==> src/rtl/vga_pkg.sv <==
// Shared VGA 640x480@60 timing constants, coordinate type and helpers.
package vga_pkg;

    // Horizontal timing in pixels.
    localparam int H_VISIBLE = 640;
    localparam int H_FRONT   = 16;
    localparam int H_SYNC    = 96;
    localparam int H_BACK    = 48;

    // Vertical timing in lines.
    localparam int V_VISIBLE = 480;
    localparam int V_FRONT   = 10;
    localparam int V_SYNC    = 2;
    localparam int V_BACK    = 33;

    // Width of the coordinate counters.
    localparam int COORD_W = 10;

    typedef logic [COORD_W-1:0] coord_t;

    // Length of one scan period: visible area, front porch, sync pulse and back porch.
    function automatic int span_total(input int visible, input int front,
                                      input int sync, input int back);
        return visible + front + sync + back;
    endfunction

    // First counter value of the sync pulse.
    function automatic int sync_start(input int visible, input int front);
        return visible + front;
    endfunction

    // Derived totals and sync start points.
    localparam int H_TOTAL  = span_total(H_VISIBLE, H_FRONT, H_SYNC, H_BACK);
    localparam int V_TOTAL  = span_total(V_VISIBLE, V_FRONT, V_SYNC, V_BACK);
    localparam int HS_START = sync_start(H_VISIBLE, H_FRONT);
    localparam int VS_START = sync_start(V_VISIBLE, V_FRONT);

endpackage

==> src/rtl/vga_timing_generator_wrap_counter.sv <==
// Modulo-MAX counter that advances when en is high.
// The wrap output flags the enabled tick on which the count returns to zero.
module wrap_counter
    import vga_pkg::*;
#(
    parameter int MAX = H_TOTAL
) (
    input  logic   clk,
    input  logic   rst,
    input  logic   en,
    output coord_t count,
    output logic   wrap
);

    localparam coord_t LAST = coord_t'(MAX - 1);

    coord_t count_q;
    coord_t count_d;

    // Next count: hold, increment, or return to zero after the last value.
    always_comb begin
        wrap    = en && (count_q == LAST);
        count_d = count_q;
        if (en) begin
            count_d = wrap ? '0 : count_q + coord_t'(1);
        end
    end

    // Count register.
    always_ff @(posedge clk or posedge rst) begin
        if (rst) begin
            count_q <= '0;
        end else begin
            count_q <= count_d;
        end
    end

    assign count = count_q;

endmodule

==> src/rtl/vga_timing_generator.sv <==
// VGA timing generator: one pixel every two clk cycles.
// Stage 0 presents the requested coordinate (x, y, visible) combinationally.
// Stage 1 registers sync, blanking and the returned colour one pixel tick later.
module vga_timing_generator #(
    parameter int H_VISIBLE = vga_pkg::H_VISIBLE,
    parameter int H_FRONT   = vga_pkg::H_FRONT,
    parameter int H_SYNC    = vga_pkg::H_SYNC,
    parameter int H_BACK    = vga_pkg::H_BACK,
    parameter int V_VISIBLE = vga_pkg::V_VISIBLE,
    parameter int V_FRONT   = vga_pkg::V_FRONT,
    parameter int V_SYNC    = vga_pkg::V_SYNC,
    parameter int V_BACK    = vga_pkg::V_BACK
) (
    input  logic                clk,
    input  logic                rst,
    input  logic [23:0]         rgb_in,
    output vga_pkg::coord_t     x,
    output vga_pkg::coord_t     y,
    output logic                visible,
    output logic                vga_clk,
    output logic [7:0]          vga_r,
    output logic [7:0]          vga_g,
    output logic [7:0]          vga_b,
    output logic                vga_hs,
    output logic                vga_vs,
    output logic                vga_blank_n,
    output logic                vga_sync_n
);

    import vga_pkg::*;

    // Totals and sync windows come from the package helpers, so overriding a
    // timing parameter keeps every derived value consistent.
    localparam int H_TOT = span_total(H_VISIBLE, H_FRONT, H_SYNC, H_BACK);
    localparam int V_TOT = span_total(V_VISIBLE, V_FRONT, V_SYNC, V_BACK);

    localparam coord_t H_VIS_C    = coord_t'(H_VISIBLE);
    localparam coord_t V_VIS_C    = coord_t'(V_VISIBLE);
    localparam coord_t HS_FIRST_C = coord_t'(sync_start(H_VISIBLE, H_FRONT));
    localparam coord_t HS_END_C   = coord_t'(sync_start(H_VISIBLE, H_FRONT) + H_SYNC);
    localparam coord_t VS_FIRST_C = coord_t'(sync_start(V_VISIBLE, V_FRONT));
    localparam coord_t VS_END_C   = coord_t'(sync_start(V_VISIBLE, V_FRONT) + V_SYNC);

    logic        pix_en_q;
    logic        pix_en_d;
    coord_t      hcount;
    coord_t      vcount;
    logic        h_wrap;
    logic        v_wrap;
    logic        visible_s0;
    logic        hs_raw;
    logic        vs_raw;

    logic        hs_q;
    logic        hs_d;
    logic        vs_q;
    logic        vs_d;
    logic        blank_n_q;
    logic        blank_n_d;
    logic [23:0] rgb_q;
    logic [23:0] rgb_d;

    // Pixel enable alternates every clk; a pixel tick is an edge with pix_en_q high.
    always_comb begin
        pix_en_d = ~pix_en_q;
    end

    // Pixel enable register.
    always_ff @(posedge clk or posedge rst) begin
        if (rst) begin
            pix_en_q <= 1'b0;
        end else begin
            pix_en_q <= pix_en_d;
        end
    end

    // Horizontal position; its wrap advances the line counter.
    wrap_counter #(
        .MAX(H_TOT)
    ) u_hcount (
        .clk  (clk),
        .rst  (rst),
        .en   (pix_en_q),
        .count(hcount),
        .wrap (h_wrap)
    );

    // Vertical position; wraps together with hcount on the last pixel of the frame.
    wrap_counter #(
        .MAX(V_TOT)
    ) u_vcount (
        .clk  (clk),
        .rst  (rst),
        .en   (h_wrap),
        .count(vcount),
        .wrap (v_wrap)
    );

    // Stage 0: visible-area compare and raw active-low sync windows.
    always_comb begin
        visible_s0 = (hcount < H_VIS_C) && (vcount < V_VIS_C);
        hs_raw     = !((hcount >= HS_FIRST_C) && (hcount < HS_END_C));
        vs_raw     = !((vcount >= VS_FIRST_C) && (vcount < VS_END_C));
    end

    // Stage 1 next values: capture on a pixel tick, colour forced to black when blanked.
    always_comb begin
        hs_d      = hs_q;
        vs_d      = vs_q;
        blank_n_d = blank_n_q;
        rgb_d     = rgb_q;
        if (pix_en_q) begin
            hs_d      = hs_raw;
            vs_d      = vs_raw;
            blank_n_d = visible_s0;
            rgb_d     = visible_s0 ? rgb_in : 24'h000000;
        end
    end

    // Stage 1 output registers.
    always_ff @(posedge clk or posedge rst) begin
        if (rst) begin
            hs_q      <= 1'b1;
            vs_q      <= 1'b1;
            blank_n_q <= 1'b0;
            rgb_q     <= 24'h000000;
        end else begin
            hs_q      <= hs_d;
            vs_q      <= vs_d;
            blank_n_q <= blank_n_d;
            rgb_q     <= rgb_d;
        end
    end

    // Stage 1 updates on the edge that drops pix_en_q, so vga_clk rises one clk
    // later, in the middle of the two-clk output interval.
    assign vga_clk     = pix_en_q;
    assign x           = hcount;
    assign y           = vcount;
    assign visible     = visible_s0;
    assign vga_hs      = hs_q;
    assign vga_vs      = vs_q;
    assign vga_blank_n = blank_n_q;
    assign vga_r       = rgb_q[23:16];
    assign vga_g       = rgb_q[15:8];
    assign vga_b       = rgb_q[7:0];
    assign vga_sync_n  = 1'b0;

endmodule

==> config.mk <==
export PLATFORM = ihp-sg13g2
export DESIGN_NAME = vga_timing_generator
export DESIGN_NICKNAME = d
export VERILOG_FILES = /design/src/rtl/vga_pkg.sv /design/src/rtl/vga_timing_generator_wrap_counter.sv /design/src/rtl/vga_timing_generator.sv
export SDC_FILE = /design/constraint.sdc
export NUM_CORES = 1
export LEC_CHECK = 0
export BUFFER_PORTS_ARGS = -buffer_cell sg13g2_buf_4
export CAP_MARGIN = 40
export CORE_MARGIN = 17
export CORE_UTILIZATION = 51
export CTS_BUF_LIST = sg13g2_buf_16
export CTS_CLUSTER_DIAMETER = 150
export DETAILED_ROUTE_END_ITERATION = 16
export PLACE_DENSITY = 0.81
export SLEW_MARGIN = 40
export SYNTH_ARGS = -nofsm -noshare
export SYNTH_HDL_FRONTEND = slang
export SYNTH_SLANG_ARGS = --single-unit
==> constraint.sdc <==
create_clock -name clk -period 1.35 [get_ports clk]
set_input_delay 0.0675 -clock clk [delete_from_list [all_inputs] [get_ports clk]]
set_output_delay 0.0675 -clock clk [all_outputs]
set_load 0.01 [all_outputs]
==> flow_summary.yaml, run 1 <==
status:
  outcome: "finished, final reports clean"
pwr:
  power.share.combinational_pct: 4.0
  p_sw_uw: 460.5
  p_leak_nw: 174.7
  seq_power_share_pct: 56.3
  internal-power_mw: 2.973
  power_density_mw_per_mm2: 607.1
  ir_drop_uv: 7120
  switching_share_pct: 13.41
  pwr-share-clk_pct: 39.7
place:
  dp_hpwl_um: 6533
  port_buffers: 74
  placed_area_mm2: 0.005233
  finalWeightedCongestion: 0.5361
  placedCellCount: 325
logic_synthesis:
  ys_top_cells_by_count: "59 x nand2_1, 48 x dfrbpq_1, 31 x o21ai_1"
  synth_top_cell_area_share_pct: 58.22
  syn_avg_cell_area_um2: 17.26
  yosysWarnings: 1
  netlist.top_cell.by_area: "dfrbpq_1"
  synthesis.nets: 260
  synth_ff_type: "dfrbpq_1"
  syn_area_mm2: 0.004039
  netlist_instances: 234
  yosys.cell_count.top_type: "nand2_1"
  synth.area.top_cells: "dfrbpq_1 58%, nand2_1 11%, o21ai_1 7.0%, xor2_1 2.5%, xnor2_1 2.2%"
  ys_ff_latch: 48
  ys_seq_area_share_pct: 58.22
  synth.distinct_cells: 29
cts:
  numClockSinks: 48
  cts.path.max_buffers: 2
  htreeDepth: 3
  tritoncts: "built"
  postCtsSetupRepairBufs: 0
  root_buffer: "buf_16"
  numCtsBuffers: 9
  cts_resized: 0
  clkLatencyLatePin_ns: 0.16
  clk_pin_slew_ns: 0.02
  cts_hold_buf: 0
global_route:
  antenna_found_initial: 0
  grt_max_degree: 9
  grt-ovfl-total: 0
  grt_pass1_vias: 2021
  grt.total_usage_pct: 7.894
  grt_pass1_wl_um: 13370
floorplan:
  initial_core_util_pct: 52.60
  core_area_mm2: 0.007679
  nWellTaps: 0
  die_area_mm2: 0.01513
  die-width_um: 123.0
  ios: 76
  num_rows: 23
  die_h_um: 123.0
sta:
  grt_setup_unrepaired: "false"
  min_period_over_period_pct: 89.70
  min_period_ns: 1.211
  fin_skew_ns: 0.001951
  finalSetupTns_ns: 0
  worst_pin_slew_ns: 0.2316
  fmax_mhz: 825.8
  drv_fanout: 0
  maxSlewViolCount: 0
  max-slew-margin-rel_pct: 90.76
  final-hold-violation-count: 0
  setup_violations: 0
min_path:
  hold_start: "rgb_in[8]"
  hold_class: "in2reg"
  hold_path_depth: 3
  holdPathEnd: "rgb_q[8]$_DFFE_PP0P_"
worst_setup_path:
  worstPathMaxFanout: 5
  r2r_cells: 5
  required_ns: 1.38
  regToRegStartpoint: "u_hcount.count[5]$_DFFE_PP0P_"
  r2r-end: "u_vcount.count[7]$_DFFE_PP0P_"
  end_kind: "flop"
  arrival_ns: 1.24
  crit_type: "reg2reg"
  start_kind: "flop"
  ff2ff_setup_slack_ns: 0.14
route:
  ant_nets: 0
  avgViaCountPerCell: 5.710
  routed_wirelength_um: 8228
  drt_iter0_drc: 99
  routed-via-count: 1913
  drt_first_pass_iters: 4
  drc: 0
  wire_per_inst_um: 24.56
finish:
  final_nets: 363
  antenna_cells: 0
  instances_no_fill: 335
  drive_above_1_share_pct: 26.57
  syn2layout_area_growth_pct: 40.03
  multi_input_area_mm2: 0.001501
  final_area_mm2: 0.005655
  seqCellArea_mm2: 0.002351
  fill_cells: 345
job:
  cap_violations: 0
[cells by family (layout without fill, tap and decap cells)]
kind of cell	count (synthesis)	in the layout	synth area share, %
AND/OR/NAND/NOR	108	108	23.18
buffers and inverters	24	125	4.447
XOR/XNOR	13	13	4.672
AO/OA/AOI/OAI	40	40	9.299
flip-flops	48	48	58.22
other	1	1	0.1797
[registers in the layout, indices dropped and copies added, names as in the netlist]
signal / flops
vga_clk: 1
u_hcount.count: 10
u_vcount.count: 10
rgb_q: 24
vga_vs: 1
vga_blank_n: 1
vga_hs: 1
[placed cells by master, fill, tap and decap left out, types with 2 or more instances in the layout]
| cell type | n |
|---|---|
| or2_1 | 2 |
| buf_16 | 9 |
| or4_1 | 3 |
| nand3b_1 | 2 |
| nor4_1 | 7 |
| inv_1 | 11 |
| dfrbpq_1 | 48 |
| nand2b_1 | 3 |
| and4_1 | 2 |
| nand2_1 | 59 |
| o21ai_1 | 31 |
| nor3_1 | 7 |
| buf_1 | 26 |
| xnor2_1 | 6 |
| nor2b_1 | 2 |
| a21oi_1 | 6 |
| nand3_1 | 5 |
| buf_2 | 3 |
| a21o_1 | 2 |
| nor2_1 | 7 |
| buf_4 | 75 |
| nand4_1 | 5 |
| xor2_1 | 7 |
[power groups by stage]
| stage | clock network [mW] | logic (mW) | registers (mW) |
|---|---|---|---|
| floorplan | 0 | 0.0324 | 1.95 |
| global placement | 0 | 0.137 | 1.95 |
| detailed placement | 0 | 0.138 | 1.95 |
| CTS | 1.38 | 0.140 | 1.93 |
| global route | 1.43 | 0.149 | 1.94 |
| finish | 1.36 | 0.138 | 1.93 |
[how the worst max path moves through the flow]
| stage | startpoint | endpoint | slack, ns | cells past startpoint |
|---|---|---|---|---|
| 2_1_floorplan | vga_clk$_DFF_PP0_ | u_vcount.count[6]$_DFFE_PP0P_ | 0.15 | 7 |
| 3_3_place_gp | u_hcount.count[0]$_DFFE_PP0P_ | u_vcount.count[4]$_DFFE_PP0P_ | 0.14 | 5 |
| 3_5_place_dp | u_hcount.count[0]$_DFFE_PP0P_ | u_vcount.count[4]$_DFFE_PP0P_ | 0.1 | 5 |
| 4_1_cts | u_hcount.count[0]$_DFFE_PP0P_ | u_vcount.count[4]$_DFFE_PP0P_ | 0.1 | 5 |
| 5_1_grt | vga_clk$_DFF_PP0_ | u_vcount.count[7]$_DFFE_PP0P_ | 0.03 | 5 |
| 6_report | u_hcount.count[5]$_DFFE_PP0P_ | u_vcount.count[7]$_DFFE_PP0P_ | 0.14 | 5 |
[layer usage]
layer,up-vias,GRT usage (%),routed length (um),part of all wire (%)
Metal5,-,0,0,0
Metal4,0,0.3387,149,1.8
Metal3,26,12.00,3661,44
Metal2,860,20.35,4418,54
Metal1,1027,-,-,-
[critical path: stages (launching register included)]
cell	delay (ns)
dfrbpq_1	0.20
nand3b_1	0.17
or4_1	0.26
buf_4	0.10
nor4_1	0.20
xor2_1	0.15
[final cells by class]
type | count | area share, %
Sequential cell | 48 | 41.58
Tie cell | 1 | 0.1283
Clock buffer | 9 | 7.218
Timing Repair Buffer | 105 | 23.48
Multi-Input combinational cell | 161 | 26.53
Inverter | 11 | 1.059
[through the flow]
stage	total power, mW	hold slack, ns	worst slack, ns	util [%]
after floorplan	1.985	0.1764	0.1519	-
after global placement	2.083	0.2414	0.1375	68.15
after detailed placement	2.085	0.2431	0.09762	68.15
after CTS	3.456	0.06722	0.09824	73.46
after global routing	3.515	0.07350	0.03009	73.65
final	3.433	0.07875	0.1391	73.65
Power figures use the tool's default switching activity.
==> inputs of run 2 (changes only) <==
--- a/config.mk
+++ b/config.mk
@@ -5,10 +5,11 @@
 export SDC_FILE = /design/constraint.sdc
 export NUM_CORES = 1
 export LEC_CHECK = 0
+export ABC_AREA = 1
 export BUFFER_PORTS_ARGS = -buffer_cell sg13g2_buf_4
 export CAP_MARGIN = 40
 export CORE_MARGIN = 17
-export CORE_UTILIZATION = 51
+export CORE_UTILIZATION = 52
 export CTS_BUF_LIST = sg13g2_buf_16
 export CTS_CLUSTER_DIAMETER = 150
 export DETAILED_ROUTE_END_ITERATION = 16
==> flow_summary.yaml, run 2 <==
status:
  outcome: "finished, final reports clean"
finish:
  final_nets: 376
  regMostFlops: "rgb_q"
  final_area_mm2: 0.005668
  final_common_cell: "buf_4"
  instances_no_fill: 348
  seqCellArea_mm2: 0.002351
  multi_input_area_mm2: 0.001426
  fill_cells: 332
  largest_reg_flops: 24
  antenna_cells: 0
  final_cell_mix: "74 x buf_4, 48 x inv_1, 48 x dfrbpq_1, 31 x o21ai_1, 30 x nand2_1"
  syn2layout_area_growth_pct: 35.47
  drive_above_1_share_pct: 33.91
logic_synthesis:
  synth.area.top_cells: "dfrbpq_1 56%, o21ai_1 6.7%, inv_1 6.2%, nand2_1 5.2%, nand2_2 5.2%"
  synth_top_cell_area_share_pct: 56.20
  ys_top_cells_by_count: "48 x dfrbpq_1, 48 x inv_1, 31 x o21ai_1"
  netlist.top_cell.by_area: "dfrbpq_1"
  syn_area_mm2: 0.004184
  ys_ff_latch: 48
  netlist_instances: 256
  syn_avg_cell_area_um2: 16.34
  yosysWarnings: 1
  synthesis.nets: 282
  ys_seq_area_share_pct: 56.20
  synth.distinct_cells: 23
  synth_ff_type: "dfrbpq_1"
worst_setup_path:
  ff2ff_setup_slack_ns: 0.22
  start_kind: "flop"
  required_ns: 1.38
  r2r_cells: 7
  worstPathMaxFanout: 8
  arrival_ns: 1.15
  crit_type: "reg2reg"
  end_kind: "flop"
route:
  drc: 0
  wire_per_inst_um: 23.59
  drt_first_pass_iters: 4
  ant_nets: 0
  drt_iter0_drc: 101
  avgViaCountPerCell: 5.494
  routed_wirelength_um: 8211
  routed-via-count: 1912
cts:
  root_buffer: "buf_16"
  numCtsBuffers: 9
  postCtsSetupRepairBufs: 0
  tritoncts: "built"
  clkLatencyLatePin_ns: 0.16
  cts_resized: 0
  cts_hold_buf: 0
  numClockSinks: 48
  cts.path.max_buffers: 2
  htreeDepth: 3
  clk_pin_slew_ns: 0.02
sta:
  worst_pin_slew_ns: 0.2460
  final-hold-violation-count: 0
  setup_ws_ns: 0.2246
  setup_violations: 0
  grt_setup_unrepaired: "false"
  min_period_over_period_pct: 83.36
  maxSlewViolCount: 0
  fin_skew_ns: 0.002980
  drv_fanout: 0
  finalSetupTns_ns: 0
  min_period_ns: 1.125
  max-slew-margin-rel_pct: 90.19
  fmax_mhz: 888.6
floorplan:
  nWellTaps: 0
  die_area_mm2: 0.01530
  ios: 76
  num_rows: 23
  die_h_um: 123.7
  die-width_um: 123.7
  core_area_mm2: 0.007762
  initial_core_util_pct: 53.90
place:
  dp_hpwl_um: 6515
  port_buffers: 74
  placedCellCount: 339
  place_ws_ns: 0.2490
  placed_area_mm2: 0.005260
  finalWeightedCongestion: 0.5024
pwr:
  internal-power_mw: 2.972
  pwr-share-clk_pct: 39.8
  p_sw_uw: 482.4
  power.share.combinational_pct: 4.2
  ir_drop_uv: 6207
  p_leak_nw: 183.1
  power_density_mw_per_mm2: 609.5
  seq_power_share_pct: 55.9
  switching_share_pct: 13.96
  power_mw: 3.455
global_route:
  grt_pass1_vias: 1973
  grt_pass1_wl_um: 12790
  grt_max_degree: 9
  grt-ovfl-total: 0
  grt.total_usage_pct: 7.608
  antenna_found_initial: 0
min_path:
  hold_path_depth: 3
  hold_class: "in2reg"
job:
  cap_violations: 0
run 2: cell types whose count changed in the layout (fill, tap and decap cells not counted), sizes merged, moves of 4 or more:
| cell | previous run | this run |
|---|---|---|
| inv | 11 | 50 |
| xnor2 | 6 | 10 |
| nand2 | 59 | 50 |
| nor2 | 7 | 27 |
| buf | 114 | 100 |
| xor2 | 7 | 1 |
| nand3 | 5 | 9 |
| nor4 | 8 | 1 |
| a21oi | 6 | 2 |
run 2: critical path, stage by stage, from the launching register on:
cell and delay [ns]:
dfrbpq_1 0.24, nand2_2 0.08, inv_1 0.05, nand4_1 0.11
nor2_2 0.15, buf_1 0.19, nand3_1 0.11, o21ai_1 0.06
run 2: through the flow:
stage               util, %  hold slack, ns
floorplan                 -          0.1602
global placement      67.77          0.2263
detailed placement    67.77          0.2320
CTS                   73.02         0.05478
global route          73.02         0.06268
finish                73.02         0.06563
run 2: cell type report:
cell class | instances | area share, %
clock buffer | 9 | 7.202
inverter | 50 | 4.866
multi-input combinational | 149 | 25.16
sequential | 48 | 41.49
tie | 1 | 0.1280
timing repair buffer | 91 | 21.16
run 2: worst paths after layout:
path / start / endpoint
max: u_hcount.count[9]$_DFFE_PP0P_ / u_vcount.count[2]$_DFFE_PP0P_
min: rgb_in[3] / rgb_q[3]$_DFFE_PP0P_
max reg2reg: u_hcount.count[9]$_DFFE_PP0P_ / u_vcount.count[2]$_DFFE_PP0P_
min reg2reg: rgb_q[22]$_DFFE_PP0P_ / rgb_q[22]$_DFFE_PP0P_
max in group asynchronous: rst / u_hcount.count[7]$_DFFE_PP0P_
min in group asynchronous: rst / rgb_q[3]$_DFFE_PP0P_
run 2: logic make-up (layout without fill, tap and decap cells):
group                     Yosys count  count (layout)  synth area share [%]
buffers and inverters              58             150                 9.540
DFF                                48              48                 56.20
AOI/OAI and AO/OA                  35              35                 7.848
other                               1               1                0.1735
xor gates and xnor gates           11              11                 3.816
and+or+nand+nor                   103             103                 22.42
run 2: power groups by stage:
| stage | clock, mW | combinational [mW] | sequential [mW] |
|---|---|---|---|
| 5_1_grt | 1.44 | 0.159 | 1.93 |
| 4_1_cts | 1.39 | 0.148 | 1.93 |
| 6_report | 1.38 | 0.146 | 1.93 |
| 3_5_place_dp | 0 | 0.146 | 1.95 |
| 3_3_place_gp | 0 | 0.144 | 1.94 |
| 2_1_floorplan | 0 | 0.0388 | 1.95 |
run 2: per-layer routing:
metal | track usage, % | wire (um) | vias to the layer above
Metal5 | 0 | 0 | -
Metal4 | 0 | 118 | 0
Metal3 | 11.81 | 3749 | 23
Metal2 | 19.65 | 4342 | 865
Metal1 | - | - | 1024
==> inputs of run 3 (changes only) <==
--- a/config.mk
+++ b/config.mk
@@ -9,11 +9,11 @@
 export BUFFER_PORTS_ARGS = -buffer_cell sg13g2_buf_4
 export CAP_MARGIN = 40
 export CORE_MARGIN = 17
-export CORE_UTILIZATION = 52
+export CORE_UTILIZATION = 47
 export CTS_BUF_LIST = sg13g2_buf_16
 export CTS_CLUSTER_DIAMETER = 150
 export DETAILED_ROUTE_END_ITERATION = 16
-export PLACE_DENSITY = 0.81
+export PLACE_DENSITY = 0.78
 export SLEW_MARGIN = 40
 export SYNTH_ARGS = -nofsm -noshare
 export SYNTH_HDL_FRONTEND = slang
==> constraint.sdc (replaced) <==
create_clock -name clk -period 0.95 [get_ports clk]
set_input_delay 0.0475 -clock clk [delete_from_list [all_inputs] [get_ports clk]]
set_output_delay 0.0475 -clock clk [all_outputs]
set_load 0.01 [all_outputs]
==> flow_summary.yaml, run 3 (synthesized netlist as in run 2, its figures left out) <==
status:
  outcome: "complete, but fails checks"
  violations: "negative setup slack"
cts:
  clk_pin_slew_ns: 0.02
  tritoncts: "built"
  cts.path.max_buffers: 2
  clkLatencyLatePin_ns: 0.16
  numClockSinks: 48
  htreeDepth: 3
  numCtsBuffers: 9
  root_buffer: "buf_16"
  cts_hold_buf: 0
job:
  cap_violations: 0
pwr:
  power_density_mw_per_mm2: 807.6
  ir_drop_uv: 7411
  p_leak_nw: 198.6
floorplan:
  die_area_mm2: 0.01647
  core_area_mm2: 0.008491
  nWellTaps: 0
  ios: 76
  die_h_um: 128.4
  initial_core_util_pct: 49.27
  die-width_um: 128.4
  num_rows: 24
route:
  routed_wirelength_um: 8709
  drt_first_pass_iters: 4
  drc: 0
  ant_nets: 0
  drt_iter0_drc: 96
  avgViaCountPerCell: 5.241
  routed-via-count: 2044
  wire_per_inst_um: 22.33
sta:
  max-slew-margin-rel_pct: 90.25
  min_period_ns: 0.9782
  fmax_mhz: 1022
  min_period_over_period_pct: 103.0
  setup_ws_ns: -0.02817
  fin_skew_ns: 0.002045
  drv_fanout: 0
  final-hold-violation-count: 0
  grt_setup_unrepaired: "true"
  worst_pin_slew_ns: 0.2445
  setup_violations: 3
  maxSlewViolCount: 0
worst_setup_path:
  max_stage_delay_ns: 0.20
  arrival_ns: 1.02
  r2r-end: "u_vcount.count[7]$_DFFE_PP0P_"
  cp_cell_sequence: "nor2_2 > buf_1 > nand2_2 > nor2_2 > buf_1 > nand4_1 > xnor2_1"
  required_ns: 0.99
  crit_type: "reg2reg"
  cp_slowest_cell: "dfrbpq_2"
  end_kind: "flop"
  ff2ff_setup_slack_ns: -0.03
  regToRegStartpoint: "u_hcount.count[5]$_DFFE_PP0P_"
  r2r_cells: 7
  start_kind: "flop"
  worstPathMaxFanout: 4
min_path:
  hold_class: "in2reg"
  hold_start: "rgb_in[4]"
  holdPathEnd: "rgb_q[4]$_DFFE_PP0P_"
  hold_path_depth: 3
place:
  finalWeightedCongestion: 0.4791
  place_ws_ns: -0.01307
  dp_hpwl_um: 6842
  placed_area_mm2: 0.005463
  port_buffers: 74
finish:
  regMostFlops: "rgb_q"
  final_cell_mix: "74 x buf_4, 49 x buf_1, 47 x inv_1, 39 x dfrbpq_1, 31 x o21ai_1"
  antenna_cells: 0
  final_common_cell: "buf_4"
  drive_above_1_share_pct: 37.95
  largest_reg_flops: 24
  final_area_mm2: 0.006093
  syn2layout_area_growth_pct: 45.62
  final_nets: 418
global_route:
  antenna_found_initial: 0
  grt.total_usage_pct: 7.399
  grt_max_degree: 9
  grt_pass1_wl_um: 13340
  grt_pass1_vias: 2072
  grt-ovfl-total: 0
[run 3: how the worst max path moves through the flow]
stage / from / end / slack (ns) / depth (start not counted)
floorplan: u_hcount.count[9]$_DFFE_PP0P_ / u_vcount.count[1]$_DFFE_PP0P_ / 0.05 / 7
global placement: u_hcount.count[1]$_DFFE_PP0P_ / u_vcount.count[1]$_DFFE_PP0P_ / 0.02 / 7
detailed placement: u_hcount.count[5]$_DFFE_PP0P_ / u_vcount.count[3]$_DFFE_PP0P_ / -0.01 / 6
CTS: u_hcount.count[6]$_DFFE_PP0P_ / u_vcount.count[2]$_DFFE_PP0P_ / 0.0007 / 6
global route: u_hcount.count[5]$_DFFE_PP0P_ / u_vcount.count[9]$_DFFE_PP0P_ / -0.09 / 8
finish: u_hcount.count[5]$_DFFE_PP0P_ / u_vcount.count[7]$_DFFE_PP0P_ / -0.03 / 7
[run 3: area by class of cell]
cell class	instances	area, um^2
Timing Repair Buffer	133	1564
Tie cell	1	7.258
Fill cell	413	2399
Sequential cell	48	2368
Clock buffer	9	408.2
Multi-Input combinational cell	149	1468
Inverter	50	277.6
[run 3: critical path, delay by kind of cell (launching register included)]
| kind | cells | cell delay (ns) |
|---|---|---|
| and+or+nand+nor | 4 | 0.35 |
| DFF | 1 | 0.20 |
| buffers and inverters | 2 | 0.20 |
| xor gates and xnor gates | 1 | 0.12 |
[run 3: layer usage]
| metal | part of all wire (%) | vias to the layer above | wire [um] | track usage [%] |
|---|---|---|---|---|
| Metal1 | - | 1107 | - | - |
| Metal2 | 57 | 915 | 4959 | 19.42 |
| Metal3 | 42 | 22 | 3617 | 11.15 |
| Metal4 | 1.5 | 0 | 132 | 0 |
| Metal5 | 0 | - | 0 | 0 |
[run 3: what timing repair did]
action / in CTS / in global routing
gates resized for setup: 6 / 24
setup endpoints to repair: 5 / 34
setup buffers: 3 / 12
pin swaps: 4 / 7
[run 3: power breakdown]
part,internal [mW],switching [mW]
combinational,0.121,0.0903
clock,1.37,0.583
sequential,2.73,0.0176
total,4.23,0.691
[run 3: metrics by stage]
stage          power [mW]  setup TNS (ns)  util (%)  hold WS (ns)  cells
2_1_floorplan       2.828               0         -        0.1402    256
3_3_place_gp        2.969               0     64.34        0.2089    366
3_5_place_dp        2.977        -0.02992     64.34        0.2091    366
4_1_cts             4.945               0     69.68       0.02929    378
5_1_grt             5.035         -0.6250     71.75       0.03765    390
6_report            4.921        -0.05068     71.75       0.04683    390
